This design was run with a modified .lib file in place of the original IHP SG13G2 PDK's. Gate delays, capacitances and power were changed (see the excerpt below), so these are not the results of the original IHP SG13G2. The PDK's .lef, .gds and wire RC files are unchanged.

<file path="config.mk">
export PLATFORM = ihp-sg13g2
export DESIGN_NAME = unary_stream_gen_flat
export DESIGN_NICKNAME = d
export VERILOG_FILES = /design/src/rtl/unary_pkg.sv /design/src/rtl/unary_stream_gen_if.sv /design/src/rtl/unary_bit_enc.sv /design/src/rtl/unary_stream_gen.sv /design/src/flat_wrapper.sv
export SDC_FILE = /design/constraint.sdc
export NUM_CORES = 1
export LEC_CHECK = 0
export ABC_AREA = 1
export ABC_CLOCK_PERIOD_IN_PS = 900
export BUFFER_PORTS_ARGS = -buffer_cell sg13g2_buf_2
export CORE_MARGIN = 24
export CORE_UTILIZATION = 45
export DETAILED_ROUTE_END_ITERATION = 12
export LIB_FILES = /design/modified/sg13g2_stdcell_typ_1p20V_25C.lib
export PLACE_DENSITY = 0.76
export SYNTH_ARGS = -nofsm -noshare
export SYNTH_HDL_FRONTEND = slang
export SYNTH_HIERARCHICAL = 1
export SYNTH_SLANG_ARGS = --single-unit
</file>
<file path="constraint.sdc">
create_clock -name clk -period 0.9 [get_ports clk]
set_input_delay 0.135 -clock clk [delete_from_list [all_inputs] [get_ports clk]]
set_output_delay 0.135 -clock clk [all_outputs]
set_load 0.01 [all_outputs]
</file>
<file path="src/rtl/unary_pkg.sv">
// Shared types and defaults for the unary stream generator, the unary adder and their benches.
package unary_pkg;

  typedef enum logic [1:0] {
    S_IDLE   = 2'd0,
    S_STREAM = 2'd1,
    S_DRAIN  = 2'd2
  } unary_state_t;

  localparam int UNARY_CNT_W      = 4;
  localparam int UNARY_STREAM_LEN = 16;
  localparam int UNARY_DRAIN_LEN  = 16;

  function automatic int unary_max(input int a, input int b);
    return (a > b) ? a : b;
  endfunction

endpackage

</file>
<file path="src/rtl/unary_stream_gen_if.sv">
// Operand handshake plus adder-facing control/stream signals of the unary stream generator.
interface unary_stream_gen_if
  import unary_pkg::*;
#(
  parameter int CNT_W = UNARY_CNT_W
) ();

  // Handshake: an operand pair transfers on a rising edge where in_valid and in_ready are both 1;
  // op_a/op_b are only sampled on that edge, and in_valid while in_ready is 0 is simply ignored.
  logic             in_valid;
  logic             in_ready;
  logic [CNT_W-1:0] op_a;
  logic [CNT_W-1:0] op_b;
  logic             a_bit;
  logic             b_bit;
  logic             en;
  logic             read_or_write;
  logic             busy;
  logic             done;
  unary_state_t     dbg_state;

  modport master (
    output in_valid, op_a, op_b,
    input  in_ready, a_bit, b_bit, en, read_or_write, busy, done, dbg_state
  );

  modport slave (
    input  in_valid, op_a, op_b,
    output in_ready, a_bit, b_bit, en, read_or_write, busy, done, dbg_state
  );

endinterface

</file>
<file path="src/rtl/unary_bit_enc.sv">
// Registered thermometer encoder: emits 1 while the index is below the value, so ones come first.
module unary_bit_enc
  import unary_pkg::*;
#(
  parameter int CNT_W = UNARY_CNT_W,
  parameter int IDX_W = 4
) (
  input  logic             clk,
  input  logic             rst_n,
  input  logic             en_i,
  input  logic [CNT_W-1:0] val_i,
  input  logic [IDX_W-1:0] idx_i,
  output logic             bit_o
);

  localparam int CMP_W = unary_max(CNT_W, IDX_W);

  logic [CMP_W-1:0] val_ext;
  logic [CMP_W-1:0] idx_ext;
  logic             bit_d;
  logic             bit_q;

  // Both sides zero-extended so the compare stays unsigned whichever operand is wider.
  always_comb begin
    val_ext = CMP_W'(val_i);
    idx_ext = CMP_W'(idx_i);
    bit_d   = en_i && (idx_ext < val_ext);
  end

  always_ff @(posedge clk or negedge rst_n) begin
    if (!rst_n) begin
      bit_q <= 1'b0;
    end else begin
      bit_q <= bit_d;
    end
  end

  assign bit_o = bit_q;

endmodule

</file>
<file path="src/rtl/unary_stream_gen.sv">
// Sequencer that turns a binary operand pair into unary streams for the adder: STREAM, then DRAIN.
module unary_stream_gen
  import unary_pkg::*;
#(
  parameter int CNT_W      = UNARY_CNT_W,
  parameter int STREAM_LEN = UNARY_STREAM_LEN,
  parameter int DRAIN_LEN  = UNARY_DRAIN_LEN
) (
  input logic               clk,
  input logic               rst_n,
  unary_stream_gen_if.slave bus
);

  localparam int IDX_W = unary_max(1, $clog2(unary_max(STREAM_LEN, DRAIN_LEN)));
  localparam logic [IDX_W-1:0] STREAM_LAST = IDX_W'(STREAM_LEN - 1);
  localparam logic [IDX_W-1:0] DRAIN_LAST  = IDX_W'(DRAIN_LEN - 1);

  unary_state_t     state_q, state_d;
  logic [IDX_W-1:0] idx_q, idx_d;
  logic [CNT_W-1:0] op_a_q, op_a_d;
  logic [CNT_W-1:0] op_b_q, op_b_d;
  logic             in_ready_q, in_ready_d;
  logic             en_q, en_d;
  logic             rw_q, rw_d;
  logic             busy_q, busy_d;
  logic             done_q, done_d;
  logic             stream_d;

  always_comb begin
    state_d = state_q;
    idx_d   = idx_q;
    op_a_d  = op_a_q;
    op_b_d  = op_b_q;
    done_d  = 1'b0;
    case (state_q)
      S_IDLE: begin
        if (bus.in_valid && in_ready_q) begin
          state_d = S_STREAM;
          idx_d   = '0;
          op_a_d  = bus.op_a;
          op_b_d  = bus.op_b;
        end
      end
      S_STREAM: begin
        if (idx_q == STREAM_LAST) begin
          state_d = S_DRAIN;
          idx_d   = '0;
        end else begin
          idx_d = idx_q + IDX_W'(1);
        end
      end
      S_DRAIN: begin
        if (idx_q == DRAIN_LAST) begin
          state_d = S_IDLE;
          idx_d   = '0;
          done_d  = 1'b1;
        end else begin
          idx_d = idx_q + IDX_W'(1);
        end
      end
      default: begin
        state_d = S_IDLE;
        idx_d   = '0;
      end
    endcase
    // Outputs are decoded from the next state so every output register lines up with its phase.
    stream_d   = (state_d == S_STREAM);
    in_ready_d = (state_d == S_IDLE);
    en_d       = (state_d != S_IDLE);
    rw_d       = (state_d == S_DRAIN);
    busy_d     = (state_d != S_IDLE);
  end

  always_ff @(posedge clk or negedge rst_n) begin
    if (!rst_n) begin
      state_q    <= S_IDLE;
      idx_q      <= '0;
      op_a_q     <= '0;
      op_b_q     <= '0;
      in_ready_q <= 1'b0;
      en_q       <= 1'b0;
      rw_q       <= 1'b0;
      busy_q     <= 1'b0;
      done_q     <= 1'b0;
    end else begin
      state_q    <= state_d;
      idx_q      <= idx_d;
      op_a_q     <= op_a_d;
      op_b_q     <= op_b_d;
      in_ready_q <= in_ready_d;
      en_q       <= en_d;
      rw_q       <= rw_d;
      busy_q     <= busy_d;
      done_q     <= done_d;
    end
  end

  unary_bit_enc #(
    .CNT_W (CNT_W),
    .IDX_W (IDX_W)
  ) u_enc_a (
    .clk   (clk),
    .rst_n (rst_n),
    .en_i  (stream_d),
    .val_i (op_a_d),
    .idx_i (idx_d),
    .bit_o (bus.a_bit)
  );

  unary_bit_enc #(
    .CNT_W (CNT_W),
    .IDX_W (IDX_W)
  ) u_enc_b (
    .clk   (clk),
    .rst_n (rst_n),
    .en_i  (stream_d),
    .val_i (op_b_d),
    .idx_i (idx_d),
    .bit_o (bus.b_bit)
  );

  assign bus.in_ready      = in_ready_q;
  assign bus.en            = en_q;
  assign bus.read_or_write = rw_q;
  assign bus.busy          = busy_q;
  assign bus.done          = done_q;
  assign bus.dbg_state     = state_q;

endmodule

</file>
<file path="src/flat_wrapper.sv">
// flat-port wrapper written by rule: the top's interface ports become plain ports
module unary_stream_gen_flat import unary_pkg::*;
#(
  parameter int CNT_W      = UNARY_CNT_W,
  parameter int STREAM_LEN = UNARY_STREAM_LEN,
  parameter int DRAIN_LEN  = UNARY_DRAIN_LEN
)
  (clk, rst_n, bus_in_valid, bus_op_a, bus_op_b, bus_in_ready, bus_a_bit, bus_b_bit, bus_en, bus_read_or_write, bus_busy, bus_done, bus_dbg_state);
  unary_stream_gen_if #(.CNT_W(CNT_W)) bus_i ();
  input logic clk;
  input logic rst_n;
  input wire logic [$bits(bus_i.in_valid)-1:0] bus_in_valid;
  input wire logic [$bits(bus_i.op_a)-1:0] bus_op_a;
  input wire logic [$bits(bus_i.op_b)-1:0] bus_op_b;
  output wire logic [$bits(bus_i.in_ready)-1:0] bus_in_ready;
  output wire logic [$bits(bus_i.a_bit)-1:0] bus_a_bit;
  output wire logic [$bits(bus_i.b_bit)-1:0] bus_b_bit;
  output wire logic [$bits(bus_i.en)-1:0] bus_en;
  output wire logic [$bits(bus_i.read_or_write)-1:0] bus_read_or_write;
  output wire logic [$bits(bus_i.busy)-1:0] bus_busy;
  output wire logic [$bits(bus_i.done)-1:0] bus_done;
  output wire logic [$bits(bus_i.dbg_state)-1:0] bus_dbg_state;
  assign bus_i.in_valid = bus_in_valid;
  assign bus_i.op_a = bus_op_a;
  assign bus_i.op_b = bus_op_b;
  assign bus_in_ready = bus_i.in_ready;
  assign bus_a_bit = bus_i.a_bit;
  assign bus_b_bit = bus_i.b_bit;
  assign bus_en = bus_i.en;
  assign bus_read_or_write = bus_i.read_or_write;
  assign bus_busy = bus_i.busy;
  assign bus_done = bus_i.done;
  assign bus_dbg_state = bus_i.dbg_state;
  unary_stream_gen #(.CNT_W(CNT_W), .STREAM_LEN(STREAM_LEN), .DRAIN_LEN(DRAIN_LEN)) u_core (.clk(clk), .rst_n(rst_n), .bus(bus_i));
endmodule
</file>
<file path="ihp-sg13g2_excerpts/config.mk">
# From ihp-sg13g2/config.mk (excerpt)
# A value set with ?= is a default, which the design's own settings replace.
export DONT_USE_CELLS += \
sg13g2_lgcp_1 \
sg13g2_sighold \
sg13g2_slgcp_1 \
sg13g2_dfrbp_2
export IO_PLACER_V ?= Metal2
export IO_PLACER_H ?= Metal3
export MIN_ROUTING_LAYER    ?= Metal2
export MAX_ROUTING_LAYER    ?= Metal5
</file>
<file path="ihp-sg13g2_excerpts/tech.lef">
# From ihp-sg13g2/lef/sg13g2_tech.lef (excerpt)
LAYER Metal2
  TYPE ROUTING ;
  DIRECTION VERTICAL ;
  PITCH 0.48 ;
  WIDTH 0.20 ;
END Metal2
LAYER Metal3
  TYPE ROUTING ;
  DIRECTION HORIZONTAL ;
  PITCH 0.42 ;
  WIDTH 0.20 ;
END Metal3
LAYER Metal4
  TYPE ROUTING ;
  DIRECTION VERTICAL ;
  PITCH 0.48 ;
  WIDTH 0.20 ;
END Metal4
LAYER Metal5
  TYPE ROUTING ;
  DIRECTION HORIZONTAL ;
  PITCH 0.42 ;
  WIDTH 0.20 ;
END Metal5
# From ihp-sg13g2/lef/sg13g2_stdcell.lef (excerpt)
SITE CoreSite
  CLASS CORE ;
  SIZE 0.48 BY 3.78 ;
END CoreSite
</file>
<file path="ihp-sg13g2_excerpts/setRC.tcl">
# From ihp-sg13g2/setRC.tcl (excerpt)
# kohm/um and pF/um, for estimates until the routed wires are extracted.
set_layer_rc -layer Metal2 -resistance 2.53519E-03 -capacitance 1.69121E-04
set_layer_rc -layer Metal3 -resistance 1.54329E-03 -capacitance 1.82832E-04
set_layer_rc -layer Metal4 -resistance 6.31424E-04 -capacitance 1.66454E-04
set_layer_rc -layer Metal5 -resistance 6.84051E-04 -capacitance 8.57431E-05
set_wire_rc -signal -resistance 2.07259E-03 -capacitance 1.73072E-04
set_wire_rc -clock -resistance 2.48603E-03 -capacitance 1.44812E-04
</file>
<file path="ihp-sg13g2_excerpts/modified/cells.lib">
/* modified .lib (not the original values) */
/* Excerpt of the modified library that the flow read. Cells: for some kinds of gate, the type with
   the most instances after synthesis of run 1. Some cells of the worst setup path after synthesis
   of run 1 are included. Delay tables are given for some arcs of that path, cut to the rows and
   columns near its slews and loads. Of an arc's conditions, only those that set its delay on the
   path are kept. The other tables are samples, cut to their first index points. Everything else is
   left out. */
/* /design/modified/sg13g2_stdcell_typ_1p20V_25C.lib (modified) */
library (sg13g2_stdcell_typ_1p20V_25C) {
  delay_model : table_lookup;
  capacitive_load_unit (1,pf);
  leakage_power_unit : "1pW";
  time_unit : "1ns";
  voltage_unit : "1V";
  input_threshold_pct_fall : 50;
  input_threshold_pct_rise : 50;
  nom_voltage : 1.2;
  output_threshold_pct_fall : 50;
  output_threshold_pct_rise : 50;
  slew_lower_threshold_pct_fall : 20;
  slew_lower_threshold_pct_rise : 20;
  slew_upper_threshold_pct_fall : 80;
  slew_upper_threshold_pct_rise : 80;
  power_lut_template (POWER_7x7ds1) {
    variable_1 : input_transition_time;
    variable_2 : total_output_net_capacitance;
  }
  lu_table_template (TIMING_DELAY_7x7ds1) {
    variable_1 : input_net_transition;
    variable_2 : total_output_net_capacitance;
  }
  power_lut_template (passive_POWER_7x1ds1) {
    variable_1 : input_transition_time;
  }
  cell (sg13g2_a21oi_1) {
    area : 9.072;
    cell_leakage_power : 85.8578;
    pin (Y) {
      direction : "output";
      function : "!((A1*A2)+B1)";
      max_capacitance : 0.3;
      timing () {
        related_pin : "B1";
        timing_sense : negative_unate;
        timing_type : combinational;
        when : "(A1 * !A2)";
        cell_rise (TIMING_DELAY_7x7ds1) {
          index_1 ("0.0186, 0.0966");
          index_2 ("0.001, 0.0234, 0.039");
          values ( \
            "0.0296487, 0.119181, 0.179868", \
            "0.0478877, 0.14279, 0.203643" \
          );
        }
      }
    }
    pin (A1) {
      direction : "input";
      capacitance : 0.0029235;
    }
    pin (A2) {
      direction : "input";
      capacitance : 0.00295801;
    }
    pin (B1) {
      direction : "input";
      capacitance : 0.00279194;
    }
  }
  cell (sg13g2_buf_1) {
    area : 7.2576;
    cell_leakage_power : 49.6426;
    pin (X) {
      direction : "output";
      function : "A";
      max_capacitance : 0.3;
    }
    pin (A) {
      direction : "input";
      capacitance : 0.00201442;
    }
  }
  cell (sg13g2_buf_4) {
    area : 14.5152;
    pin (X) {
      direction : "output";
      function : "A";
      max_capacitance : 1.2;
      timing () {
        related_pin : "A";
        timing_sense : positive_unate;
        timing_type : combinational;
        cell_rise (TIMING_DELAY_7x7ds1) {
          index_1 ("0.0186, 0.0966, 0.174");
          index_2 ("0.001, 0.0936");
          values ( \
            "0.0467694, 0.0966715", \
            "0.0742909, 0.124974", \
            "0.0937655, 0.14608" \
          );
        }
      }
    }
    pin (A) {
      direction : "input";
      capacitance : 0.00329491;
    }
  }
  cell (sg13g2_dfrbpq_1) {
    area : 48.9888;
    cell_leakage_power : 296.099;
    pin (Q) {
      direction : "output";
      function : "IQ";
      max_capacitance : 0.3;
      timing () {
        related_pin : "CLK";
        timing_sense : non_unate;
        timing_type : rising_edge;
        cell_rise (TIMING_DELAY_7x7ds1) {
          index_1 ("0.0186, 0.0966");
          index_2 ("0.001, 0.0234");
          values ( \
            "0.134428, 0.190538", \
            "0.166739, 0.223344" \
          );
        }
      }
    }
    pin (CLK) {
      direction : "input";
      capacitance : 0.00299125;
      internal_power () {
        rise_power (passive_POWER_7x1ds1) {
          index_1 ("0.0186, 0.0966");
          values ( \
            "0.00961072, 0.00927463" \
          );
        }
      }
    }
    pin (D) {
      direction : "input";
      capacitance : 0.00153319;
    }
    pin (RESET_B) {
      direction : "input";
      capacitance : 0.00549359;
    }
    ff (IQ,IQN) {
      clear : "RESET_B'";
      clocked_on : "CLK";
      next_state : "D";
    }
  }
  cell (sg13g2_inv_1) {
    area : 5.4432;
    cell_leakage_power : 36.5419;
    pin (Y) {
      direction : "output";
      function : "!(A)";
      max_capacitance : 0.3;
    }
    pin (A) {
      direction : "input";
      capacitance : 0.00321154;
    }
  }
  cell (sg13g2_inv_2) {
    area : 7.2576;
    pin (Y) {
      direction : "output";
      function : "!(A)";
      max_capacitance : 0.6;
      timing () {
        related_pin : "A";
        timing_sense : negative_unate;
        timing_type : combinational;
        cell_fall (TIMING_DELAY_7x7ds1) {
          index_1 ("0.0186, 0.0966");
          index_2 ("0.001, 0.0468");
          values ( \
            "0.0159186, 0.0659335", \
            "0.0314807, 0.107869" \
          );
        }
      }
    }
    pin (A) {
      direction : "input";
      capacitance : 0.00635587;
    }
  }
  cell (sg13g2_nand2_1) {
    area : 7.2576;
    cell_leakage_power : 31.6858;
    pin (Y) {
      direction : "output";
      function : "!(A*B)";
      max_capacitance : 0.3;
      internal_power () {
        related_pin : "B";
        rise_power (POWER_7x7ds1) {
          index_1 ("0.0186, 0.0966");
          index_2 ("0.001, 0.0234");
          values ( \
            "0.00268541, 0.00288852", \
            "0.0024754, 0.00270112" \
          );
        }
      }
    }
    pin (A) {
      direction : "input";
      capacitance : 0.00230874;
    }
    pin (B) {
      direction : "input";
      capacitance : 0.0023825;
    }
  }
  cell (sg13g2_nand2_2) {
    area : 10.8864;
    pin (Y) {
      direction : "output";
      function : "!(A*B)";
      max_capacitance : 0.6;
      timing () {
        related_pin : "B";
        timing_sense : negative_unate;
        timing_type : combinational;
        cell_fall (TIMING_DELAY_7x7ds1) {
          index_1 ("0.0186, 0.0966, 0.174");
          index_2 ("0.001, 0.0468, 0.078");
          values ( \
            "0.0228071, 0.0905658, 0.13578", \
            "0.0390017, 0.115704, 0.161405", \
            "0.0480939, 0.137158, 0.18493" \
          );
        }
      }
    }
    pin (A) {
      direction : "input";
      capacitance : 0.0044733;
    }
    pin (B) {
      direction : "input";
      capacitance : 0.0045705;
    }
  }
  cell (sg13g2_nor2_1) {
    area : 7.2576;
    cell_leakage_power : 58.0465;
    pin (Y) {
      direction : "output";
      function : "!(A+B)";
      max_capacitance : 0.3;
      internal_power () {
        related_pin : "B";
        rise_power (POWER_7x7ds1) {
          index_1 ("0.0186, 0.0966");
          index_2 ("0.001, 0.0234, 0.039");
          values ( \
            "0.00341378, 0.00405229, 0.00405612", \
            "0.00328629, 0.00366519, 0.00371947" \
          );
        }
      }
    }
    pin (A) {
      direction : "input";
      capacitance : 0.00304068;
    }
    pin (B) {
      direction : "input";
      capacitance : 0.00291906;
    }
  }
  cell (sg13g2_nor2_2) {
    area : 10.8864;
    pin (Y) {
      direction : "output";
      function : "!(A+B)";
      max_capacitance : 0.3;
      timing () {
        related_pin : "A";
        timing_sense : negative_unate;
        timing_type : combinational;
        cell_fall (TIMING_DELAY_7x7ds1) {
          index_1 ("0.0186, 0.0966");
          index_2 ("0.001, 0.0234");
          values ( \
            "0.0203345, 0.0437025", \
            "0.0420453, 0.0790908" \
          );
        }
      }
    }
    pin (A) {
      direction : "input";
      capacitance : 0.00580332;
    }
    pin (B) {
      direction : "input";
      capacitance : 0.00560432;
    }
  }
  cell (sg13g2_or2_2) {
    area : 10.8864;
    cell_leakage_power : 119.364;
    pin (X) {
      direction : "output";
      function : "(A+B)";
      max_capacitance : 0.6;
      timing () {
        related_pin : "A";
        timing_sense : positive_unate;
        timing_type : combinational;
        cell_rise (TIMING_DELAY_7x7ds1) {
          index_1 ("0.0186, 0.0966, 0.174");
          index_2 ("0.001, 0.0468");
          values ( \
            "0.0525961, 0.109168", \
            "0.0854164, 0.142595", \
            "0.107837, 0.166708" \
          );
        }
      }
    }
    pin (A) {
      direction : "input";
      capacitance : 0.00206312;
    }
    pin (B) {
      direction : "input";
      capacitance : 0.00191825;
    }
  }
}
</file>
The following results are with the modified .lib, not the original.
Word level (Yosys, flattened, before mapping)
Cells that the tools add are included.

operators by class
  equal/unequal tests = 5
  add/subtract/negate cells = 1
  order comparisons = 2
  reductions and logical operators = 7
  mux-type cells = 13

operators by type and width
  kind                   count
  $mux W4                6
  $lt A4 B4 Y1           2
  $pmux W4 S2            1
  $mux W2                3
  $pmux W2 S3            1
  $add A4 B1 Y4 const B  1
  $eq A2 B1 Y1 const B   2
  $eq A2 B2 Y1 const B   2
  $eq A4 B4 Y1 const B   1
  $logic_not A2 Y1       2
  $logic_and A1 B1 Y1    3
  $mux W1                2
  $reduce_bool A2 Y1     1
  $reduce_or A2 Y1       1

storage, ports and cells
  input port bits = 11
  bits in registers = 20

Depth between registers and ports, before layout
Gate-level depths: netlist of run 1.

  depth in word-level cells = 5
  gate-level depth with buffers = 12

By module
Netlist of run 1, hierarchy kept.

modules (own cells, without submodules)
  module            times used  area an instance (sq um)  cells an instance
  unary_stream_gen  1           1393.5                    87
  unary_bit_enc     2           214.1                     18

Worst setup path after synthesis of run 1
No wires, ideal clock.

  path type = reg2reg
  start point = reg, netlist name u_core/bus.read_or_write
  end point = reg u_core.u_enc_b.bit_q, in the netlist u_core/u_enc_b/bit_o
  cell stages (with the launch flop) = 12
  setup slack = 181 ps
  arrival time = 618 ps
  cells stage by stage = dfrbpq_1 > nor2_2 > nand2b_1 > buf_4 > buf_8 > nor2_1 > a21oi_1 > inv_2 > nand2_2 > nand2_2 > nor2_2 > a21oi_2

RTL lines
  what                  line                 RTL
  to (signal assigned)  unary_bit_enc.sv:34  bit_q <= bit_d;
  to (decl)             unary_bit_enc.sv:21  logic bit_q;

Use of the excerpt's cells after synthesis of run 1
cells by type
  cell             count  total area (sq um)
  nand2_1          21     152.4
  dfrbpq_1         19     930.8
  nand2_2          14     152.4
  inv_1            13     70.8
  nor2_1           12     87.1
  a21oi_1          9      81.6
  inv_2            5      36.3
  nor2_2           4      43.5
  buf_1            2      14.5
  buf_4            1      14.5
  or2_2            1      10.9
  other types (5)  22     226.8
  all cells        123    1821.7

Cell delays on the worst setup path before layout of run 1
No wires, ideal clock.

start of the path
  path type = reg2reg
  clock arrival at the launching flip-flop = 0.0000 ns

arc by arc
  cell      timing arc  transitions  input slew (ns)  fanout  load (pF)  arc delay (ns)  output arrival (ns)
  dfrbpq_1  CLK->Q      rise->rise   0.0000           5       0.0233     0.1824          0.1824
  nor2_2    A->Y        rise->fall   0.0883           2       0.0046     0.0455          0.2279
  nand2b_1  B->Y        fall->rise   0.0274           1       0.0034     0.0247          0.2526
  buf_4     A->X        rise->rise   0.0205           8       0.0305     0.0633          0.3159
  buf_8     A->X        rise->rise   0.0311           10      0.0300     0.0484          0.3643
  nor2_1    B->Y        rise->fall   0.0191           1       0.0027     0.0224          0.3867
  a21oi_1   B1->Y       fall->rise   0.0142           3       0.0105     0.0665          0.4532
  inv_2     A->Y        rise->fall   0.0756           1       0.0044     0.0324          0.4856
  nand2_2   A->Y        fall->rise   0.0211           1       0.0048     0.0180          0.5037
  nand2_2   B->Y        rise->fall   0.0212           2       0.0102     0.0371          0.5408
  nor2_2    A->Y        fall->rise   0.0292           1       0.0056     0.0485          0.5893
  a21oi_2   A1->Y       rise->fall   0.0359           1       0.0015     0.0291          0.6184

at the end point
  arrival time = 0.6184 ns
  data required time = 0.7990 ns
  setup slack = 0.1806 ns

The following results are with the modified .lib, not the original.
==> flow_summary.json, run 1 <==
{
  "fin_nets": 163,
  "synth_top_cell_by_area": "dfrbpq_1",
  "pre_cts_ws_ps": 127,
  "io_pins": 20,
  "setup_violations": 0,
  "hold_violations": 0,
  "tap_cells": 0,
  "yosysUniqueCellTypes": 16,
  "synthTopCellsByArea": "dfrbpq_1 (51%), nand2_1 (8.4%), nand2_2 (8.4%), nand2b_1 (6.0%), nor2_1 (4.8%)",
  "final_util_pct": 53.4,
  "min_path_type": "input port to flop",
  "numPortBuffers": 19,
  "synth_seq_area_share_pct": 51.1,
  "holdPathStages": 3,
  "drv_fanout": 0,
  "drt_first_iter_violations": 65,
  "grt_pass1_vias": 802,
  "rows": 16,
  "fin_ws_ps": 129,
  "start_util_pct": 47.5,
  "min_period_over_period_pct": 85.7,
  "cts_htree_levels": 2,
  "avgRoutedWirePerCell_um": 19.7,
  "clkSinkCount": 19,
  "worst-setup-path-type": "flop to flop",
  "status": "finished, final reports clean",
  "hold_start": "bus_op_b[0]",
  "synth_top_area_share_pct": 51.1,
  "worstPathBufferInverterCount": 2,
  "worst_path_max_delay_cell": "dfrbpq_1",
  "slowest_delay_ps": 200,
  "r2r_setup_slack_ps": 130,
  "root_buffer": "buf_2",
  "switching_share_pct": 30.6,
  "fp.dieH_um": 112,
  "clkLatencyLatePin_ps": 120,
  "drtPass1Iterations": 4,
  "hpwlAfterDp_um": 2350,
  "via_per_inst": 5.34,
  "critPathMaxFanout": 6,
  "die_x_um": 112,
  "crit_family": "simple AND/OR/NAND/NOR gates",
  "cts_hold_buf": 0,
  "postCtsSetupRepairBufs": 0,
  "gp_congestion": 0.511,
  "cts_made_buffers": 5,
  "whs_ps": 156,
  "antennaDiodeCount": 0,
  "grt_pass1_wl_um": 4840,
  "relSlewSlack_pct": 93.8,
  "r2r_cells": 10,
  "grt-ovfl-total": 0,
  "finalSetupTns_ps": 0,
  "grt_max_degree": 9,
  "pwr-share-clk_pct": 10.2,
  "fmax_ghz": 1.30,
  "drcViolationCount": 0,
  "timing.rr.end": "u_core/u_enc_a/bit_o",
  "required_ps": 920,
  "cp.arrival_ps": 790,
  "holdPathEnd": "u_core/op_b_q[0]",
  "p_sw_mw": 1.06,
  "ant_nets": 0,
  "area_growth_syn_to_layout_pct": 12.4,
  "peakVddDrop_mv": 13.6,
  "start_kind": "flop",
  "slew_viol_final": 0,
  "synth_nets": 134,
  "power_mw": 3.47,
  "p_seq_share_pct": 44.5,
  "grt_use_total_pct": 3.64,
  "path_clk_slew_ps": 40,
  "r2r-start": "u_core/bus.read_or_write",
  "cap_violations": 0,
  "drive_above_1_share_pct": 33.8,
  "cts.path.max_buffers": 2,
  "synthCells": 123,
  "rsz0062_at_grt": "no",
  "dieArea_mm2": 0.0125,
  "fin_crit_ps": 771,
  "p_leak_nw": 63.3,
  "wl_um": 2970,
  "syn_area_per_cell_um2": 14.8,
  "antenna_found_initial": 0,
  "power.internal_mw": 2.41,
  "cts_tree": "built",
  "core_mm2": 0.00383,
  "power_density_mw_per_mm2": 1690,
  "netlist_area_mm2": 0.00182,
  "cp_cell_sequence": "nor2_2 -> nand2b_1 -> buf_1 -> buf_1 -> nor2_1 -> a21oi_1 -> nand2b_1 -> nand2_1 -> nand2_1 -> a21oi_2",
  "vias": 807,
  "ys_warn_count": 6,
  "yosys_register_bits": 19,
  "combPwrFrac_pct": 45.3,
  "clock-skew-final_ps": 5.00,
  "worstSetupEndpointType": "flop",
  "worst_slew_pin_slew_ps": 154
}
[state kept, by name, summed over array words and instances, names as in the netlist]
name,cells
u_core/op_a_q,4
u_core/bus.read_or_write,1
u_core/op_b_q,4
u_core/bus.busy,1
u_core/idx_q,4
u_core/bus.dbg_state,1
u_core/u_enc_a/bit_o,1
u_core/bus.in_ready,1
u_core/u_enc_b/bit_o,1
u_core/bus.done,1
[power groups by stage]
stage / clock network, mW / logic (mW) / registers, mW
detailed placement: 0 / 1.56 / 1.56
global route: 0.411 / 1.74 / 1.57
finish: 0.353 / 1.57 / 1.54
CTS: 0.367 / 1.57 / 1.54
global placement: 0 / 1.52 / 1.54
floorplan: 0 / 1.20 / 1.55
[final cells by class]
type                            instances  area [um2]
Fill cell                             225        1790
Sequential cell                        19         931
Multi-Input combinational cell         82         735
Timing Repair Buffer                   26         223
Inverter                               18         107
Clock buffer                            5        45.4
Clock inverter                          1        5.44
[tightest hold or removal path: cells and delay by family]
family,cells,cell delay [ps]
AOI/OAI and AO/OA,1,30
buffers and inverters,1,40
and+or+nand+nor,1,50
[timing repair]
| action | 4_1_cts | 5_1_grt |
|---|---|---|
| hold endpoints to repair | 0 | 0 |
| endpoints found under the setup margin | 0 | 1 |
| gates resized for setup | 0 | 1 |
[kinds of logic (layout without fill, tap and decap cells)]
group / count (synthesis) / count (layout) / synth area share [%]
AND/OR/NAND/NOR: 71 / 71 / 34.1
buffers and inverters: 22 / 50 / 8.76
flip-flops: 19 / 19 / 51.1
AO/OA/AOI/OAI: 11 / 11 / 6.08
[synthesized netlist by cell type]
cell,count
or2_2,1
nand4_1,1
inv_2,5
nand3_1,6
a21oi_2,2
nand2_2,14
nand2_1,21
buf_8,1
dfrbpq_1,19
a21oi_1,9
buf_1,2
nor2_1,12
inv_1,13
nand2b_1,12
nor2_2,4
buf_4,1
[layer usage]
layer,vias to the layer above,routed length (um),track usage [%]
Metal5,-,0,0
Metal4,0,56,0
Metal3,11,1310,5.50
Metal2,355,1610,9.55
Metal1,441,-,-
[cell usage in the layout, fill, tap and decap left out, types with 6 or more instances in the layout]
master / instances
a21oi_1: 9
buf_1: 7
buf_2: 24
dfrbpq_1: 19
inv_1: 14
nand2_1: 21
nand2_2: 14
nand2b_1: 12
nand3_1: 6
nor2_1: 11
[worst max-delay path by stage]
stage | end | depth (start not counted) | start
2_1_floorplan | u_core/u_enc_b/bit_o | 11 | u_core/bus.read_or_write
3_3_place_gp | u_core/u_enc_b/bit_o | 10 | u_core/bus.read_or_write
3_5_place_dp | u_core/u_enc_b/bit_o | 10 | u_core/bus.dbg_state[0]
4_1_cts | u_core/u_enc_b/bit_o | 10 | u_core/bus.dbg_state[0]
5_1_grt | u_core/u_enc_b/bit_o | 10 | u_core/bus.dbg_state[0]
6_report | u_core/u_enc_a/bit_o | 10 | u_core/bus.read_or_write
[through the flow]
stage	instances	cell area, um2
6_report	151	2050
3_5_place_dp	145	1990
3_3_place_gp	145	1990
4_1_cts	151	2040
2_1_floorplan	123	1820
5_1_grt	151	2050
Note: power is estimated with default switching activity, not from simulation.
==> run 2, diff against run 1 <==
--- a/config.mk
+++ b/config.mk
@@ -8,7 +8,7 @@
 export ABC_AREA = 1
 export ABC_CLOCK_PERIOD_IN_PS = 900
 export BUFFER_PORTS_ARGS = -buffer_cell sg13g2_buf_2
-export CORE_MARGIN = 24
+export CORE_MARGIN = 20
 export CORE_UTILIZATION = 45
 export DETAILED_ROUTE_END_ITERATION = 12
 export LIB_FILES = /design/modified/sg13g2_stdcell_typ_1p20V_25C.lib
The following results are with the modified .lib, not the original.
==> flow_summary.json, run 2 (synthesis results as in run 1) <==
{
  "status": "finished, final reports clean",
  "cp_cell_sequence": "inv_1 -> nor2_1 -> inv_1 -> nand2_1 -> nand3_1 -> nand2_1 -> nand2b_1 -> nand2_2 -> nor2_2 -> a21oi_2",
  "cts_hold_buf": 0,
  "via_per_inst": 5.32,
  "clkLatencyLatePin_ps": 130,
  "hpwlAfterDp_um": 2350,
  "worst-setup-path-type": "flop to flop",
  "antennaDiodeCount": 0,
  "fin_crit_ps": 800,
  "tap_cells": 0,
  "wl_um": 2950,
  "core_mm2": 0.00383,
  "placed_cells": 143,
  "p_sw_mw": 1.06,
  "start_kind": "flop",
  "grt_max_degree": 9,
  "grt_pass1_wl_um": 4920,
  "ant_nets": 0,
  "hold_violations": 0,
  "multiInputGateArea_um2": 731,
  "slowest_delay_ps": 190,
  "drv_fanout": 0,
  "io_pins": 20,
  "root_buffer": "buf_2",
  "crit_family": "simple AND/OR/NAND/NOR gates",
  "layout_common_cells": "buf_2 (25), nand2_1 (21), dfrbpq_1 (19)",
  "min_period_over_period_pct": 88.9,
  "fin_cells": 149,
  "start_util_pct": 47.5,
  "reg_top3": "u_core/idx_q x4, u_core/op_a_q x4, u_core/op_b_q x4",
  "fin_nets": 161,
  "clkSinkCount": 19,
  "pwr-share-clk_pct": 10.4,
  "clock-skew-final_ps": 7.14,
  "cts_tree": "built",
  "fillerInstances": 234,
  "power.internal_mw": 2.40,
  "relSlewSlack_pct": 93.5,
  "drcViolationCount": 0,
  "postCtsSetupRepairBufs": 0,
  "fp.dieH_um": 104,
  "drive_above_1_share_pct": 34.2,
  "switching_share_pct": 30.6,
  "worstSetupEndpointType": "flop",
  "antenna_found_initial": 0,
  "cts.path.max_buffers": 2,
  "p_seq_share_pct": 44.8,
  "worstPathBufferInverterCount": 2,
  "postPlaceCellArea_mm2": 0.00198,
  "critPathMaxFanout": 5,
  "rows": 16,
  "drtPass1Iterations": 4,
  "cts_htree_levels": 2,
  "vias": 792,
  "finalSetupTns_ps": 0,
  "grt_pass1_vias": 851,
  "slew_viol_final": 0,
  "p_leak_nw": 62.9,
  "seq_area_um2": 931,
  "final_util_pct": 53.0,
  "worst_path_max_delay_cell": "dfrbpq_1",
  "cts-resized-gates": 0,
  "min_path_type": "input port to flop",
  "avgRoutedWirePerCell_um": 19.8,
  "cp.arrival_ps": 830,
  "final_common_cell": "buf_2",
  "grt_use_total_pct": 4.24,
  "power_density_mw_per_mm2": 1700,
  "worst_slew_pin_slew_ps": 163,
  "numPortBuffers": 19,
  "rsz0062_at_grt": "no",
  "dieArea_mm2": 0.0107,
  "final_area_mm2": 0.00203,
  "path_clk_slew_ps": 40,
  "cap_violations": 0,
  "required_ps": 930,
  "cts_made_buffers": 5,
  "gp_congestion": 0.482,
  "area_growth_syn_to_layout_pct": 11.5,
  "combPwrFrac_pct": 44.8,
  "grt-ovfl-total": 0,
  "peakVddDrop_mv": 14.5,
  "setup_violations": 0,
  "fmax_ghz": 1.25,
  "die_x_um": 104,
  "drt_first_iter_violations": 63
}
[run 2: cell count changes in the layout (fill, tap and decap cells not counted)]
cell	previous run	this run
buf_1	7	4
buf_2	24	25
nor2_1	11	12
nor2_2	5	4
[run 2: layout make-up]
cell class | instances | area share [%]
Clock buffer | 5 | 2.23
Sequential cell | 19 | 45.8
Clock inverter | 1 | 0.268
Timing Repair Buffer | 24 | 10.4
Inverter | 18 | 5.27
Multi-Input combinational cell | 82 | 36.0
[run 2: stage by stage]
| step | hold WS, ps | setup WS, ps | power [mW] |
|---|---|---|---|
| after global routing | 148 | 22.7 | 3.69 |
| after floorplan | 218 | 181 | 2.76 |
| after global placement | 229 | 123 | 3.05 |
| after CTS | 151 | 104 | 3.47 |
| after detailed placement | 235 | 105 | 3.11 |
| final | 152 | 100 | 3.46 |
[run 2: routing by layer]
| layer | vias to the layer above | global-route usage [%] | wire (um) |
|---|---|---|---|
| Metal2 | 343 | 10.6 | 1620 |
| Metal5 | - | 0 | 0 |
| Metal3 | 11 | 6.82 | 1310 |
| Metal4 | 0 | 0 | 24 |
| Metal1 | 438 | - | - |
[run 2: final timing paths]
| path | cells after the start | slack, ps | from | endpoint |
|---|---|---|---|---|
| max in group asynchronous | 2 | 520 | rst_n | u_core/idx_q[0] |
| max | 10 | 100 | u_core/bus.dbg_state[0] | u_core/u_enc_a/bit_o |
| min | 3 | 150 | bus_op_b[0] | u_core/op_b_q[0] |
| min reg2reg | 2 | 240 | u_core/op_b_q[0] | u_core/op_b_q[0] |
| max reg2reg | 10 | 100 | u_core/bus.dbg_state[0] | u_core/u_enc_a/bit_o |
| min in group asynchronous | 1 | 170 | rst_n | u_core/op_a_q[3] |
[run 2: worst reg2reg max path: stages (launching register included)]
cell and delay (ps):
dfrbpq_1 190, inv_1 50, nor2_1 80, inv_1 50
nand2_1 50, nand3_1 50, nand2_1 60, nand2b_1 70
nand2_2 40, nor2_2 50, a21oi_2 30
[run 2: power groups by stage]
stage          Combinational [mW]  Clock, mW  Sequential (mW)
6_report                     1.55      0.360             1.55
5_1_grt                      1.72      0.397             1.57
3_5_place_dp                 1.55          0             1.56
2_1_floorplan                1.20          0             1.55
4_1_cts                      1.55      0.365             1.55
3_3_place_gp                 1.51          0             1.54
==> run 3, diff against run 2 <==
--- a/config.mk
+++ b/config.mk
@@ -5,14 +5,14 @@
 export SDC_FILE = /design/constraint.sdc
 export NUM_CORES = 1
 export LEC_CHECK = 0
-export ABC_AREA = 1
+export ABC_AREA = 0
 export ABC_CLOCK_PERIOD_IN_PS = 900
 export BUFFER_PORTS_ARGS = -buffer_cell sg13g2_buf_2
-export CORE_MARGIN = 20
-export CORE_UTILIZATION = 45
+export CORE_AREA = 20 20 83 86
 export DETAILED_ROUTE_END_ITERATION = 12
+export DIE_AREA = 0 0 103 106
 export LIB_FILES = /design/modified/sg13g2_stdcell_typ_1p20V_25C.lib
-export PLACE_DENSITY = 0.76
+export PLACE_DENSITY = 0.73
 export SYNTH_ARGS = -nofsm -noshare
 export SYNTH_HDL_FRONTEND = slang
 export SYNTH_HIERARCHICAL = 1
The following results are with the modified .lib, not the original.
==> flow_summary.json, run 3 <==
{
  "status": "finished, final reports clean",
  "fp.dieH_um": 106,
  "synth_top_cell_by_area": "dfrbpq_1",
  "syn_area_per_cell_um2": 19.9,
  "layout_common_cells": "buf_2 (26), dfrbpq_1 (17), buf_1 (15)",
  "clkSinkCount": 19,
  "gp_congestion": 0.477,
  "die_x_um": 103,
  "clkLatencyLatePin_ps": 120,
  "worst_path_most_repeated_cell": "nand4_1",
  "hpwlAfterDp_um": 2350,
  "grt_pass1_vias": 754,
  "crit_family": "simple AND/OR/NAND/NOR gates",
  "slowest_delay_ps": 170,
  "min_period_over_period_pct": 97.8,
  "io_pins": 20,
  "numPortBuffers": 19,
  "hold_violations": 0,
  "synthTopCellsByArea": "dfrbpq_1 (57%), mux2_1 (7.8%), nand4_1 (6.0%), nand2b_1 (4.4%), o21ai_1 (4.4%)",
  "setup_violations": 0,
  "yosysUniqueCellTypes": 20,
  "rows": 16,
  "cts_made_buffers": 5,
  "worstSetupEndpointType": "flop",
  "grt-ovfl-total": 0,
  "synth_seq_area_share_pct": 57.1,
  "fillerInstances": 217,
  "reg_top3": "u_core/idx_q x4, u_core/op_a_q x4, u_core/op_b_q x4",
  "final_util_pct": 51.7,
  "core_mm2": 0.00377,
  "cts_htree_levels": 2,
  "via_per_inst": 6.23,
  "p_leak_nw": 64.7,
  "fin_nets": 133,
  "worstPathBufferInverterCount": 0,
  "fmax_ghz": 1.14,
  "synth_top_area_share_pct": 57.1,
  "power_mw": 3.40,
  "synthCells": 82,
  "avgRoutedWirePerCell_um": 24.9,
  "yosys_register_bits": 19,
  "area_growth_syn_to_layout_pct": 19.6,
  "final_common_cell": "buf_2",
  "required_ps": 920,
  "critPathMaxFanout": 5,
  "finalSetupTns_ps": 0,
  "path_clk_slew_ps": 40,
  "timing.rr.end": "u_core/u_enc_a/bit_o",
  "tap_cells": 0,
  "synth_nets": 93,
  "cap_violations": 0,
  "grt_max_degree": 9,
  "yosysMostFrequentCell": "dfrbpq_1",
  "worst_path_max_delay_cell": "dfrbpq_2",
  "r2r_cells": 7,
  "grt_pass1_wl_um": 4890,
  "cts_tree": "built",
  "slew_viol_final": 0,
  "drv_fanout": 0,
  "r2r-start": "u_core/bus.dbg_state[0]",
  "netlist_area_mm2": 0.00163,
  "antenna_found_initial": 0,
  "vias": 754,
  "fin_crit_ps": 881,
  "drt_first_iter_violations": 56,
  "relSlewSlack_pct": 92.0,
  "metal2_usage_pct": 12.3,
  "power_density_mw_per_mm2": 1740,
  "wl_um": 3020,
  "clock-skew-final_ps": 2.69,
  "grtUsagemetal4_pct": 0.276,
  "drcViolationCount": 0,
  "grt_use_total_pct": 4.27,
  "start_kind": "flop",
  "cts.path.max_buffers": 2,
  "r2r_setup_slack_ps": 20,
  "start_util_pct": 43.2,
  "rsz0062_at_grt": "yes",
  "cp_cell_sequence": "nor2_2 -> nand2b_2 -> mux2_1 -> nand2b_1 -> o21ai_1 -> nand4_1 -> nand4_1",
  "synth_ff_type": "dfrbpq_1",
  "ant_nets": 0,
  "ys_warn_count": 6,
  "root_buffer": "buf_2",
  "worst_slew_pin_slew_ps": 200,
  "min_path_type": "input port to async pin",
  "drtPass1Iterations": 4,
  "antennaDiodeCount": 0,
  "netlist_top_cells_count": "dfrbpq_1 (19), nand4_1 (9), nand2b_1 (8), o21ai_1 (8), mux2_1 (7)",
  "grt_busiest_layer": "Metal2",
  "drive_above_1_share_pct": 27.3,
  "metal3_usage_pct": 5.56,
  "cp.arrival_ps": 900,
  "worst-setup-path-type": "flop to flop",
  "peakVddDrop_mv": 16.6,
  "dieArea_mm2": 0.0109
}
run 3: metrics by stage:
stage	cell area (um2)	hold slack (ps)	cells	setup slack (ps)
floorplan	1630	218	82	38.5
global placement	1880	288	113	51.2
detailed placement	1880	288	113	23.2
CTS	1930	163	119	12.6
global route	1950	158	121	-32.8
finish	1950	165	121	19.5
run 3: how the worst max path moves through the flow:
stage | to | cells after the start | from
finish | u_core/u_enc_a/bit_o | 7 | u_core/bus.dbg_state[0]
global route | u_core/u_enc_a/bit_o | 7 | u_core/bus.dbg_state[0]
CTS | u_core/u_enc_b/bit_o | 7 | u_core/bus.dbg_state[0]
detailed placement | u_core/u_enc_b/bit_o | 7 | u_core/bus.dbg_state[0]
global placement | u_core/u_enc_b/bit_o | 8 | bus_in_valid
floorplan | u_core/u_enc_a/bit_o | 8 | u_core/bus.read_or_write
run 3: cell families (layout without fill, tap and decap cells):
group | count (synthesis) | after routing | synth area share, %
flops | 19 | 19 | 57.1
simple gates | 36 | 36 | 22.0
mux | 8 | 8 | 9.01
buf+inv | 6 | 45 | 3.34
xor+xnor | 4 | 4 | 3.56
compound gates | 9 | 9 | 5.01
run 3: final cells by class:
cell class / instances / area (um2) / area share [%]
Timing Repair Buffer: 36 / 299 / 15.3
Multi-Input combinational cell: 57 / 650 / 33.3
Sequential cell: 19 / 934 / 47.9
Clock buffer: 5 / 45.4 / 2.33
Clock inverter: 1 / 5.44 / 0.279
Inverter: 3 / 16.3 / 0.837
run 3: what timing repair did:
item,in CTS,in global routing
endpoints found under the hold margin,0,0
setup endpoints to repair,0,2
gates resized for setup,0,4
setup buffers,0,2
hold buffers,0,0
run 3: routing by layer:
| layer | part of all wire, % | wire length, um |
|---|---|---|
| Metal2 | 56 | 1680 |
| Metal3 | 40 | 1210 |
| Metal4 | 4.0 | 122 |
| Metal5 | 0 | 0 |
run 3: power breakdown:
part	internal, mW	switching [mW]	total (mW)
registers	1.45	0.116	1.57
clock network	0.170	0.189	0.359
logic	0.882	0.587	1.47
total	2.51	0.893	3.40
